The PDK used here is ASAP7 with modified .lib files: the timing, capacitance and power values were changed, while the .lef, .gds and wire RC files are unchanged. All results below are for the modified .lib, and differ from what the original PDK gives.

$ cat src/rtl/piso_serializer.sv
`default_nettype none
// ============================================================================
//  Module      : piso_serializer
//  Description : Parallel-in serial-out shifter. Accepts a WIDTH-bit word on a
//                valid/ready handshake and emits it LSB-first on sout, framed
//                by sout_valid / sout_last. hold freezes all state.
//                Optional macro PISO_PARITY_EN appends an even-parity bit.
//  Revision    : 1.0 - initial release
// ============================================================================
module piso_serializer #(
    parameter int WIDTH = 8
) (
    input  logic             clk,
    input  logic             rst,
    input  logic [WIDTH-1:0] din,
    input  logic             load_valid,
    output logic             load_ready,
    input  logic             hold,
    output logic             sout,
    output logic             sout_valid,
    output logic             sout_last
);

    localparam int CW = (WIDTH > 1) ? $clog2(WIDTH) : 1;
    localparam logic [CW-1:0] C_LAST_IDX = CW'(WIDTH - 1);

`ifdef PISO_PARITY_EN
    typedef enum logic [1:0] {
        IDLE   = 2'd0,
        SHIFT  = 2'd1,
        PARITY = 2'd2
    } state_t;
`else
    typedef enum logic [0:0] {
        IDLE  = 1'b0,
        SHIFT = 1'b1
    } state_t;
`endif

    state_t           state_q, state_d;
    logic [WIDTH-1:0] shreg_q, shreg_d;
    logic [CW-1:0]    cnt_q, cnt_d;
    logic             w_last_bit;
    logic             w_xfer;

`ifdef PISO_PARITY_EN
    logic             par_q, par_d;
`endif

    // Final data bit of the word is on sout this cycle.
    assign w_last_bit = (state_q == SHIFT) && (cnt_q == C_LAST_IDX);

    // Ready is decoded from registered state and hold only, never load_valid.
`ifdef PISO_PARITY_EN
    assign load_ready = (state_q == IDLE) || ((state_q == PARITY) && !hold);
    assign sout       = (state_q == PARITY) ? par_q : shreg_q[0];
    assign sout_last  = (state_q == PARITY);
`else
    assign load_ready = (state_q == IDLE) || (w_last_bit && !hold);
    assign sout       = shreg_q[0];
    assign sout_last  = w_last_bit;
`endif
    assign sout_valid = (state_q != IDLE);

    assign w_xfer = load_valid && load_ready;

    // Next-state logic: load on transfer, shift when not held, drain to IDLE.
    always_comb begin
        state_d = state_q;
        shreg_d = shreg_q;
        cnt_d   = cnt_q;
`ifdef PISO_PARITY_EN
        par_d   = par_q;
`endif
        case (state_q)
            IDLE: begin
                // Loads are accepted here even while hold is asserted.
                if (w_xfer) begin
                    state_d = SHIFT;
                    shreg_d = din;
                    cnt_d   = '0;
`ifdef PISO_PARITY_EN
                    par_d   = ^din;
`endif
                end
            end
            SHIFT: begin
                if (!hold) begin
                    if (cnt_q != C_LAST_IDX) begin
                        shreg_d = shreg_q >> 1;
                        cnt_d   = cnt_q + CW'(1);
                    end else begin
`ifdef PISO_PARITY_EN
                        state_d = PARITY;
                        shreg_d = '0;
`else
                        if (w_xfer) begin
                            // Back-to-back word: no idle bubble between words.
                            shreg_d = din;
                            cnt_d   = '0;
                        end else begin
                            state_d = IDLE;
                            shreg_d = '0;
                        end
`endif
                    end
                end
            end
`ifdef PISO_PARITY_EN
            PARITY: begin
                if (!hold) begin
                    if (w_xfer) begin
                        state_d = SHIFT;
                        shreg_d = din;
                        cnt_d   = '0;
                        par_d   = ^din;
                    end else begin
                        state_d = IDLE;
                        shreg_d = '0;
                    end
                end
            end
`endif
            default: begin
                state_d = IDLE;
                shreg_d = '0;
                cnt_d   = '0;
            end
        endcase
    end

    // State registers with asynchronous reset; a reset mid-word drops the word.
    always_ff @(posedge clk or posedge rst) begin
        if (rst) begin
            state_q <= IDLE;
            shreg_q <= '0;
            cnt_q   <= '0;
`ifdef PISO_PARITY_EN
            par_q   <= 1'b0;
`endif
        end else begin
            state_q <= state_d;
            shreg_q <= shreg_d;
            cnt_q   <= cnt_d;
`ifdef PISO_PARITY_EN
            par_q   <= par_d;
`endif
        end
    end

endmodule
`default_nettype wire

$ cat config.mk
export PLATFORM = asap7
export DESIGN_NAME = piso_serializer
export DESIGN_NICKNAME = d
export VERILOG_FILES = /design/src/rtl/piso_serializer.sv
export SDC_FILE = /design/constraint.sdc
export NUM_CORES = 1
export LEC_CHECK = 0
export ABC_AREA = 1
export ABC_CLOCK_PERIOD_IN_PS = 303
export BC_NLDM_LIB_FILES = /design/modified/asap7sc7p5t_AO_RVT_FF_nldm_211120.lib /design/modified/asap7sc7p5t_INVBUF_RVT_FF_nldm_220122.lib /design/modified/asap7sc7p5t_OA_RVT_FF_nldm_211120.lib /design/modified/asap7sc7p5t_SIMPLE_RVT_FF_nldm_211120.lib /design/modified/asap7sc7p5t_SEQ_RVT_FF_nldm_220123.lib
export BUFFER_PORTS_ARGS = -buffer_cell BUFx2_ASAP7_75t_R
export CORE_ASPECT_RATIO = 0.75
export CORE_MARGIN = 1
export CORE_UTILIZATION = 45
export CORNER = BC
export DETAILED_ROUTE_END_ITERATION = 6
export PLACE_DENSITY = 0.67
export SYNTH_ARGS = -nofsm -noshare
export SYNTH_HDL_FRONTEND = slang
export SYNTH_SLANG_ARGS = --single-unit
$ cat constraint.sdc
# times in ps, capacitances in fF
create_clock -name clk -period 303 [get_ports clk]
set_clock_uncertainty 10 [all_clocks]
set_input_delay 60.6 -clock clk [delete_from_list [all_inputs] [get_ports clk]]
set_output_delay 60.6 -clock clk [all_outputs]
set_load 3 [all_outputs]
$ cat asap7_excerpts/config.mk
# Excerpt of asap7/config.mk
# The design's config.mk overrides what is set with ?=.
export DONT_USE_CELLS          = *x1p*_ASAP7* *xp*_ASAP7*
export DONT_USE_CELLS          += SDF* ICG*
export IO_PLACER_H             ?= M4
export IO_PLACER_V             ?= M5
export MIN_ROUTING_LAYER       ?= M2
export MIN_CLK_ROUTING_LAYER   ?= M4
export MAX_ROUTING_LAYER       ?= M7
$ cat asap7_excerpts/tech.lef
# Excerpt of asap7/lef/asap7_tech_1x_201209.lef
LAYER M2
  TYPE ROUTING ;
  DIRECTION HORIZONTAL ;
  WIDTH 0.018 ;
  PITCH 0.045 0.036 ;
END M2
LAYER M3
  TYPE ROUTING ;
  DIRECTION VERTICAL ;
  PITCH 0.036 ;
  WIDTH 0.018 ;
END M3
LAYER M4
  TYPE ROUTING ;
  DIRECTION HORIZONTAL ;
  PITCH 0.048 ;
  WIDTH 0.024 ;
END M4
LAYER M5
  TYPE ROUTING ;
  DIRECTION VERTICAL ;
  PITCH 0.048 ;
  WIDTH 0.024 ;
END M5
LAYER M6
  TYPE ROUTING ;
  DIRECTION HORIZONTAL ;
  PITCH 0.064 ;
  WIDTH 0.032 ;
END M6
LAYER M7
  TYPE ROUTING ;
  DIRECTION VERTICAL ;
  PITCH 0.064 ;
  WIDTH 0.032 ;
  TYPE ROUTING ;
  DIRECTION VERTICAL ;
END M7
# Excerpt of asap7/lef/asap7sc7p5t_28_R_1x_220121a.lef
SITE asap7sc7p5t
  CLASS CORE ;
  SIZE 0.054 BY 0.270 ;
END asap7sc7p5t
$ cat asap7_excerpts/setRC.tcl
# Excerpt of asap7/setRC.tcl
# kohm/um and fF/um, for estimates until the routed wires are extracted.
set_layer_rc -layer M2 -resistance 4.62311E-02 -capacitance 1.84542E-01
set_layer_rc -layer M3 -resistance 3.63251E-02 -capacitance 1.53955E-01
set_layer_rc -layer M4 -resistance 2.03083E-02 -capacitance 1.89434E-01
set_layer_rc -layer M5 -resistance 1.93005E-02 -capacitance 1.71593E-01
set_layer_rc -layer M6 -resistance 1.18619E-02 -capacitance 1.76146E-01
set_layer_rc -layer M7 -resistance 1.25311E-02 -capacitance 1.47030E-01
set_wire_rc -signal -resistance 3.23151E-02 -capacitance 1.73323E-01
set_wire_rc -clock -resistance 5.13971E-02 -capacitance 1.44549E-01
$ cat asap7_excerpts/modified/cells.lib
/* Modified .lib (not the original ASAP7 values) */
/* An excerpt, not the whole library; the values are the modified ones that the flow read. It holds,
   for a selection of cell families, the type with the most total area after synthesis. It also
   covers part of the worst setup path after synthesis. Some of that path's arcs have their delay
   table, with only the index points near the path's slews and loads. Of an arc's conditions, only
   those that set its delay on the path are kept. Further tables are examples, with their first few
   index points only. All files have the units and conditions of the first. Other cells, attributes
   and tables are omitted. */
/* /design/modified/asap7sc7p5t_AO_RVT_FF_nldm_211120.lib (modified) */
library (asap7sc7p5t_AO_RVT_FF_nldm_211120) {
  delay_model : table_lookup;
  capacitive_load_unit (1,ff);
  leakage_power_unit : "1pW";
  time_unit : "1ps";
  voltage_unit : "1V";
  input_threshold_pct_fall : 50;
  input_threshold_pct_rise : 50;
  nom_voltage : 0.77;
  output_threshold_pct_fall : 50;
  output_threshold_pct_rise : 50;
  slew_lower_threshold_pct_fall : 10;
  slew_lower_threshold_pct_rise : 10;
  slew_upper_threshold_pct_fall : 90;
  slew_upper_threshold_pct_rise : 90;
  lu_table_template (delay_template_7x7_x1) {
    variable_1 : input_net_transition;
    variable_2 : total_output_net_capacitance;
  }
  cell (AOI21x1_ASAP7_75t_R) {
    area : 0.11664;
    leakage_power () {
      value : 108.262;
    }
    pin (Y) {
      direction : output;
      function : "(!A1 * !B) + (!A2 * !B)";
      timing () {
        related_pin : "A1";
        timing_sense : negative_unate;
        timing_type : combinational;
        cell_rise (delay_template_7x7_x1) {
          index_1 ("5, 10");
          index_2 ("0.36, 0.72, 1.44");
          values ( \
            "6.744, 7.91494, 10.146", \
            "7.80644, 9.10816, 11.3779" \
          );
        }
      }
    }
    pin (A1) {
      direction : input;
      capacitance : 1.01663;
    }
    pin (A2) {
      direction : input;
      capacitance : 0.893611;
    }
    pin (B) {
      direction : input;
      capacitance : 1.01813;
    }
  }
}
/* /design/modified/asap7sc7p5t_INVBUF_RVT_FF_nldm_220122.lib (modified) */
library (asap7sc7p5t_INVBUF_RVT_FF_nldm_211120) {
  lu_table_template (delay_template_7x7_x1) {
    variable_1 : input_net_transition;
    variable_2 : total_output_net_capacitance;
  }
  cell (BUFx6f_ASAP7_75t_R) {
    area : 0.1458;
    leakage_power () {
      value : 529.688;
    }
    pin (Y) {
      direction : output;
      function : "A";
      timing () {
        related_pin : "A";
        timing_sense : positive_unate;
        timing_type : combinational;
        cell_rise (delay_template_7x7_x1) {
          index_1 ("5, 10, 20");
          index_2 ("2.88, 5.76, 11.52");
          values ( \
            "11.1796, 12.8783, 15.8158", \
            "12.7552, 14.4453, 17.3573", \
            "15.2904, 17.0001, 19.9247" \
          );
        }
      }
    }
    pin (A) {
      direction : input;
      capacitance : 1.19984;
    }
  }
  cell (INVx1_ASAP7_75t_R) {
    area : 0.04374;
    pin (Y) {
      direction : output;
      function : "!A";
      timing () {
        related_pin : "A";
        timing_sense : negative_unate;
        timing_type : combinational;
        cell_rise (delay_template_7x7_x1) {
          index_1 ("10, 20, 40");
          index_2 ("2.88, 5.76");
          values ( \
            "14.8541, 23.8216", \
            "18.9677, 27.9399", \
            "25.3, 36.1181" \
          );
        }
      }
    }
    pin (A) {
      direction : input;
      capacitance : 0.731576;
    }
  }
  cell (INVx4_ASAP7_75t_R) {
    area : 0.08748;
    leakage_power () {
      value : 213.963;
    }
    pin (Y) {
      direction : output;
      function : "!A";
      timing () {
        related_pin : "A";
        timing_sense : negative_unate;
        timing_type : combinational;
        cell_fall (delay_template_7x7_x1) {
          index_1 ("40, 80");
          index_2 ("2.88, 5.76, 11.52");
          values ( \
            "10.5273, 15.0135, 21.8409", \
            "13.0245, 18.9448, 27.9803" \
          );
        }
      }
    }
    pin (A) {
      direction : input;
      capacitance : 2.77483;
    }
  }
}
/* /design/modified/asap7sc7p5t_OA_RVT_FF_nldm_211120.lib (modified) */
library (asap7sc7p5t_OA_RVT_FF_nldm_211120) {
  lu_table_template (delay_template_7x7_x1) {
    variable_1 : input_net_transition;
    variable_2 : total_output_net_capacitance;
  }
  power_lut_template (power_template_7x7_x1) {
    variable_1 : input_transition_time;
    variable_2 : total_output_net_capacitance;
  }
  cell (OAI21x1_ASAP7_75t_R) {
    area : 0.11664;
    leakage_power () {
      value : 111.721;
    }
    pin (Y) {
      direction : output;
      function : "(!A1 * !A2) + (!B)";
      timing () {
        related_pin : "B";
        timing_sense : negative_unate;
        timing_type : combinational;
        when : "(!A1 * A2)";
        cell_fall (delay_template_7x7_x1) {
          index_1 ("10, 20");
          index_2 ("0.72, 1.44, 2.88, 5.76");
          values ( \
            "7.47275, 8.99256, 11.8058, 17.4373", \
            "9.28314, 11.2693, 14.6241, 20.3397" \
          );
        }
      }
      internal_power () {
        related_pin : "B";
        when : "(!A1 * A2)";
        rise_power (power_template_7x7_x1) {
          index_1 ("5, 10");
          index_2 ("0.72, 1.44, 2.88");
          values ( \
            "0.246582, 0.25135, 0.257981", \
            "0.24087, 0.243747, 0.249826" \
          );
        }
      }
    }
    pin (A1) {
      direction : input;
      capacitance : 0.978976;
    }
    pin (A2) {
      direction : input;
      capacitance : 0.852347;
    }
    pin (B) {
      direction : input;
      capacitance : 1.08932;
    }
  }
}
/* /design/modified/asap7sc7p5t_SIMPLE_RVT_FF_nldm_211120.lib (modified) */
library (asap7sc7p5t_SIMPLE_RVT_FF_nldm_250407) {
  lu_table_template (delay_template_7x7) {
    variable_1 : input_net_transition;
    variable_2 : total_output_net_capacitance;
  }
  power_lut_template (power_template_7x7) {
    variable_1 : input_transition_time;
    variable_2 : total_output_net_capacitance;
  }
  cell (NAND2x1_ASAP7_75t_R) {
    area : 0.08748;
    cell_leakage_power : 93.4692;
    leakage_power () {
      value : 93.4692;
    }
    pin (Y) {
      direction : output;
      function : "(!A) + (!B)";
      timing () {
        related_pin : "B";
        timing_sense : negative_unate;
        timing_type : combinational;
        cell_rise (delay_template_7x7) {
          index_1 ("10, 20, 40");
          index_2 ("0.72, 1.44, 2.88");
          values ( \
            "6.78937, 8.62726, 12.0845", \
            "8.74019, 11.1708, 15.0204", \
            "11.5968, 14.7813, 19.835" \
          );
        }
      }
    }
    pin (A) {
      direction : input;
      capacitance : 1.14372;
    }
    pin (B) {
      direction : input;
      capacitance : 1.14538;
    }
  }
  cell (NOR2x2_ASAP7_75t_R) {
    area : 0.1458;
    cell_leakage_power : 187.167;
    leakage_power () {
      value : 187.167;
    }
    pin (Y) {
      direction : output;
      function : "(!A * !B)";
      timing () {
        related_pin : "A";
        timing_sense : negative_unate;
        timing_type : combinational;
        cell_rise (delay_template_7x7) {
          index_1 ("5, 10");
          index_2 ("1.44, 2.88, 5.76");
          values ( \
            "6.14673, 7.88211, 11.2706", \
            "7.22835, 9.02412, 12.4332" \
          );
        }
      }
      internal_power () {
        related_pin : "B";
        rise_power (power_template_7x7) {
          index_1 ("5, 10, 20");
          index_2 ("1.44, 2.88");
          values ( \
            "1.05881, 1.0823", \
            "1.03251, 1.055", \
            "1.02897, 1.03632" \
          );
        }
      }
    }
    pin (A) {
      direction : input;
      capacitance : 1.60232;
    }
    pin (B) {
      direction : input;
      capacitance : 1.6922;
    }
  }
  cell (OR2x2_ASAP7_75t_R) {
    area : 0.08748;
    cell_leakage_power : 140.975;
    leakage_power () {
      value : 140.975;
    }
    pin (Y) {
      direction : output;
      function : "(A) + (B)";
      timing () {
        related_pin : "A";
        timing_sense : positive_unate;
        timing_type : combinational;
        cell_rise (delay_template_7x7) {
          index_1 ("5, 10");
          index_2 ("1.44, 2.88, 5.76");
          values ( \
            "14.2837, 16.639, 20.7911", \
            "15.8444, 18.1936, 22.3534" \
          );
        }
      }
    }
    pin (A) {
      direction : input;
      capacitance : 0.499484;
    }
    pin (B) {
      direction : input;
      capacitance : 0.497677;
    }
  }
  cell (TIEHIx1_ASAP7_75t_R) {
    area : 0.04374;
    cell_leakage_power : 1.38375;
    leakage_power () {
      value : 1.38375;
    }
    pin (H) {
      direction : output;
      function : "1";
    }
  }
}
/* /design/modified/asap7sc7p5t_SEQ_RVT_FF_nldm_220123.lib (modified) */
library (asap7sc7p5t_SEQ_RVT_FF_nldm_220123) {
  lu_table_template (delay_template_7x7) {
    variable_1 : input_net_transition;
    variable_2 : total_output_net_capacitance;
  }
  power_lut_template (passive_power_template_7x1) {
    variable_1 : input_transition_time;
  }
  cell (DFFASRHQNx1_ASAP7_75t_R) {
    area : 0.37908;
    leakage_power () {
      value : 326.047;
    }
    pin (QN) {
      direction : output;
      function : "IQN";
      timing () {
        related_pin : "CLK";
        timing_sense : non_unate;
        timing_type : rising_edge;
        cell_rise (delay_template_7x7) {
          index_1 ("5, 10");
          index_2 ("5.76, 11.52");
          values ( \
            "63.2612, 81.8644", \
            "64.9856, 83.6306" \
          );
        }
      }
    }
    pin (CLK) {
      direction : input;
      capacitance : 0.447805;
      internal_power () {
        when : "(!D * !RESETN * !SETN * !QN)";
        rise_power (passive_power_template_7x1) {
          index_1 ("5, 10, 20");
          values ( \
            "0.170595, 0.168127, 0.165736" \
          );
        }
      }
    }
    pin (D) {
      direction : input;
      capacitance : 0.554852;
    }
    pin (RESETN) {
      direction : input;
      capacitance : 0.714589;
    }
    pin (SETN) {
      direction : input;
      capacitance : 1.03637;
    }
    ff (IQN,IQNN) {
      clear : "!SETN";
      clocked_on : "CLK";
      next_state : "!D";
      preset : "!RESETN";
    }
  }
}
(results with the modified .lib)
# The excerpt's cells in the synthesized netlist
# synth_cell_usage
lib_cell	count	area_um2
DFFASRHQNx1	12	4.549
OAI21x1	11	1.283
NOR2x2	8	1.166
AOI21x1	7	0.816
NAND2x1	5	0.437
BUFx6f	2	0.292
INVx4	3	0.262
INVx1	5	0.219
OR2x2	1	0.087
TIEHIx1	1	0.044
types not in the excerpt (8)	23	2.377
all cells	78	11.533

# Slew, load and delay along the worst setup path after synthesis
# OpenSTA, ideal clock, no wires.
# synth_path_start
kind	flip-flop to output port
launch_clk_at_ps	0.0
# synth_arcs
lib_cell	arc	edge_in_out	in_slew_ps	output_load_fF	arc_delay_ps
DFFASRHQNx1	CLK -> QN	rise -> rise	0.0	6.90	65.2
INVx4	A -> Y	rise -> fall	56.8	3.31	12.3
NAND2x1	B -> Y	fall -> rise	16.8	1.60	10.8
OAI21x1	B -> Y	rise -> fall	12.6	2.42	11.6
INVx1	A -> Y	fall -> rise	20.3	4.14	23.0
# synth_capture
arrival_ps	123.0
t_required_ps	232.4
setup_slack_ps	109.4

(results with the modified .lib)
==> run_summary.xml <==
<?xml version="1.0" encoding="UTF-8"?>
<metrics>
  <group name="cells_and_area">
    <metric name="finish.cell_count_without_fillers" unit="">135</metric>
    <metric name="nets" unit="">119</metric>
    <metric name="highest_count_cells_in_the_layout_ignoring_fill_and_taps" unit="">BUFx2 (18), DFFASRHQNx1 (12), TIEHIx1 (12)</metric>
    <metric name="final_core_util" unit="%">59.4</metric>
    <metric name="antennaDiodeCount" unit="">0</metric>
    <metric name="design_area" unit="um^2">13.9</metric>
    <metric name="syn_to_layout_area_delta" unit="%">20.6</metric>
    <metric name="layout-drive-gt1-share" unit="%">38.1</metric>
    <metric name="leading_cell_type_in_the_layout_fill_and_taps_excluded" unit="">BUFx2</metric>
  </group>
  <group name="drt">
    <metric name="antenna_left" unit="">0</metric>
    <metric name="drt-pass1-iter-count" unit="">2</metric>
    <metric name="drt-total-wl" unit="um">193</metric>
    <metric name="vias_per_cell" unit="">5.67</metric>
    <metric name="routedWlPerCell" unit="um">1.43</metric>
    <metric name="detailroute.via_count" unit="">766</metric>
    <metric name="dr.first_iter.drc_count" unit="">30</metric>
    <metric name="detail_route.drc_violations" unit="">0</metric>
  </group>
  <group name="grt">
    <metric name="wire_length_of_the_first_global_routing_pass" unit="um">324</metric>
    <metric name="gr-usage-all-layers" unit="%">5.29</metric>
    <metric name="grt_start_max_net_pins" unit="">13</metric>
    <metric name="grt_pass1_vias" unit="">722</metric>
    <metric name="remaining_global_route_overflow" unit="">0</metric>
  </group>
  <group name="timing">
    <metric name="hold_slack" unit="ps">30.3</metric>
    <metric name="fin_crit" unit="ps">257</metric>
    <metric name="report.final.slew_viol_count" unit="">0</metric>
    <metric name="timing_worst_slew_pin_value" unit="ps">82.3</metric>
    <metric name="unrepaired_setup_endpoints_after_global_routing" unit="">no</metric>
    <metric name="hold_viol_final" unit="">0</metric>
    <metric name="final_min_period_over_clock_period" unit="%">84.8</metric>
    <metric name="fin_setup_tns" unit="ps">0</metric>
    <metric name="slew_headroom" unit="%">74.3</metric>
    <metric name="timing.final.setup_violations" unit="">0</metric>
    <metric name="max_freq" unit="MHz">3890</metric>
    <metric name="final_critical_path_setup_slack" unit="ps">46.1</metric>
  </group>
  <group name="flow_run">
    <metric name="max_cap_viol_count" unit="">0</metric>
  </group>
  <group name="worst_setup_path">
    <metric name="ff2ff_path_depth" unit="">6</metric>
    <metric name="start_kind" unit="">flip-flop</metric>
    <metric name="crit_fanout" unit="">12</metric>
    <metric name="kind_of_capture_point_of_the_worst_setup_path" unit="">output pin</metric>
    <metric name="cp.arrival" unit="ps">186</metric>
    <metric name="setup.worst_path.class" unit="">reg -&gt; out</metric>
    <metric name="cp_data_required_time" unit="ps">232</metric>
  </group>
  <group name="placed_design">
    <metric name="numPortBuffers" unit="">15</metric>
    <metric name="place_inst" unit="">132</metric>
    <metric name="place_area" unit="um^2">13.7</metric>
    <metric name="worst_slack_at_placement" unit="ps">80.6</metric>
    <metric name="gpl.final_weighted_congestion" unit="">0.467</metric>
    <metric name="dp.final_hpwl" unit="um">145</metric>
  </group>
  <group name="yosys">
    <metric name="netlist_area" unit="um^2">11.5</metric>
    <metric name="synthesis.area_per_instance" unit="um^2">0.148</metric>
    <metric name="synthDominantCellAreaShare" unit="%">39.4</metric>
    <metric name="synth_top_cells_by_area" unit="">DFFASRHQNx1 (39%), OAI21x1 (11%), NOR2x2 (10%)</metric>
    <metric name="ys_ff_latch" unit="">12</metric>
    <metric name="synth_cell_type_count" unit="">18</metric>
    <metric name="syn_inst" unit="">78</metric>
    <metric name="netlist.top_cell.by_area" unit="">DFFASRHQNx1</metric>
    <metric name="yosysSeqAreaShare" unit="%">39.4</metric>
    <metric name="synth_warnings" unit="">1</metric>
  </group>
  <group name="clock_tree">
    <metric name="cts-root-to-sink-buffers" unit="">2</metric>
    <metric name="postCtsSetupBuffers" unit="">0</metric>
    <metric name="cts.clk_slew.worst_paths" unit="ps">15</metric>
    <metric name="clkLatencyLatePin" unit="ps">29</metric>
    <metric name="postCtsResizedCells" unit="">0</metric>
    <metric name="cts_num_sinks" unit="">12</metric>
    <metric name="tritoncts" unit="">done</metric>
    <metric name="clock-root-buffer" unit="">BUFx2</metric>
    <metric name="numCtsBuffers" unit="">3</metric>
    <metric name="htree_levels" unit="">1</metric>
    <metric name="cts-hold-fix-buffers" unit="">0</metric>
  </group>
  <group name="floorplanning">
    <metric name="die_w" unit="um">7.85</metric>
    <metric name="dieArea" unit="um^2">50.1</metric>
    <metric name="die_height" unit="um">6.38</metric>
    <metric name="initial_utilization" unit="%">49.3</metric>
    <metric name="io_pins" unit="">16</metric>
    <metric name="std_cell_core_area" unit="um^2">23.4</metric>
    <metric name="row_count" unit="">15</metric>
  </group>
  <group name="power">
    <metric name="power-per-cell-area" unit="mW/mm^2">17700</metric>
    <metric name="power.ir.vdd_worst" unit="uV">5730</metric>
    <metric name="p_leak" unit="nW">10.8</metric>
    <metric name="post-layout-total-power" unit="mW">0.246</metric>
  </group>
  <group name="min_path">
    <metric name="worstHoldPathType" unit="">in -&gt; reg</metric>
    <metric name="min_path_cells" unit="">3</metric>
  </group>
  <group name="run_status">
    <metric name="run_status" unit="">complete, no violations</metric>
  </group>
</metrics>
## synthesized netlist by cell type (all sizes together)
cell / n
OA21: 2
OAI22: 1
OR2: 1
DFFASRHQN: 12
INV: 9
OAI21: 11
NOR3: 1
TIEHI: 1
BUF: 2
AO21: 3
NOR2: 16
AOI21: 7
NAND2: 6
OA211: 6
## area by class of cell
cell class	instances	area, um^2
repair buffers	15	1.09
clock buffers	3	0.219
fillers	141	9.49
flip-flops and latches	12	4.55
multi-input cells	54	6.11
tie cells	12	0.525
well taps	30	0.875
inverters	9	0.539
## per-layer routing
layer  wire length, um  GRT usage (%)
M3                  83           8.00
M2                  85           13.7
M4                  17           2.91
M5                   6           2.06
M7                   0              0
M6                   0              0
## state kept, by name (all words and copies together), names as in the netlist
signal and count:
cnt_q 3, shreg_q 8, sout_valid 1
## logic make-up (layout without fill, tap and decap cells)
kind of cell	Yosys count	count (layout)	synth area share, %
AOI/OAI and AO/OA	30	30	29.6
buffers and inverters	11	27	7.21
DFF	12	12	39.4
other	1	12	0.379
and+or+nand+nor	24	24	23.4
## power by group
group	internal, mW	switching (mW)
sequential	0.0507	0.0231
clock	0.0111	0.0180
combinational	0.0519	0.0912
## path summary, 6_finish.rpt
check | start | endpoint | slack (ps)
setup reg to reg | sout_valid$_DFF_PP0_ | shreg_q[5]$_DFFE_PP0P_ | 104
hold reg to reg | shreg_q[7]$_DFFE_PP0P_ | shreg_q[7]$_DFFE_PP0P_ | 34
setup / recovery | sout_valid$_DFF_PP0_ | load_ready | 46
max in group asynchronous | rst | shreg_q[1]$_DFFE_PP0P_ | 233
min in group asynchronous | rst | cnt_q[1]$_DFFE_PP0P_ | 35
hold / removal | din[7] | shreg_q[7]$_DFFE_PP0P_ | 30
## worst max-delay path, stage by stage (launching register included)
cell and delay, ps:
DFFASRHQNx1 71, INVx4 23, NAND2x1 14, OAI21x1 13
INVx1 15, BUFx2 19
Note: power is estimated with default switching activity, not from simulation.
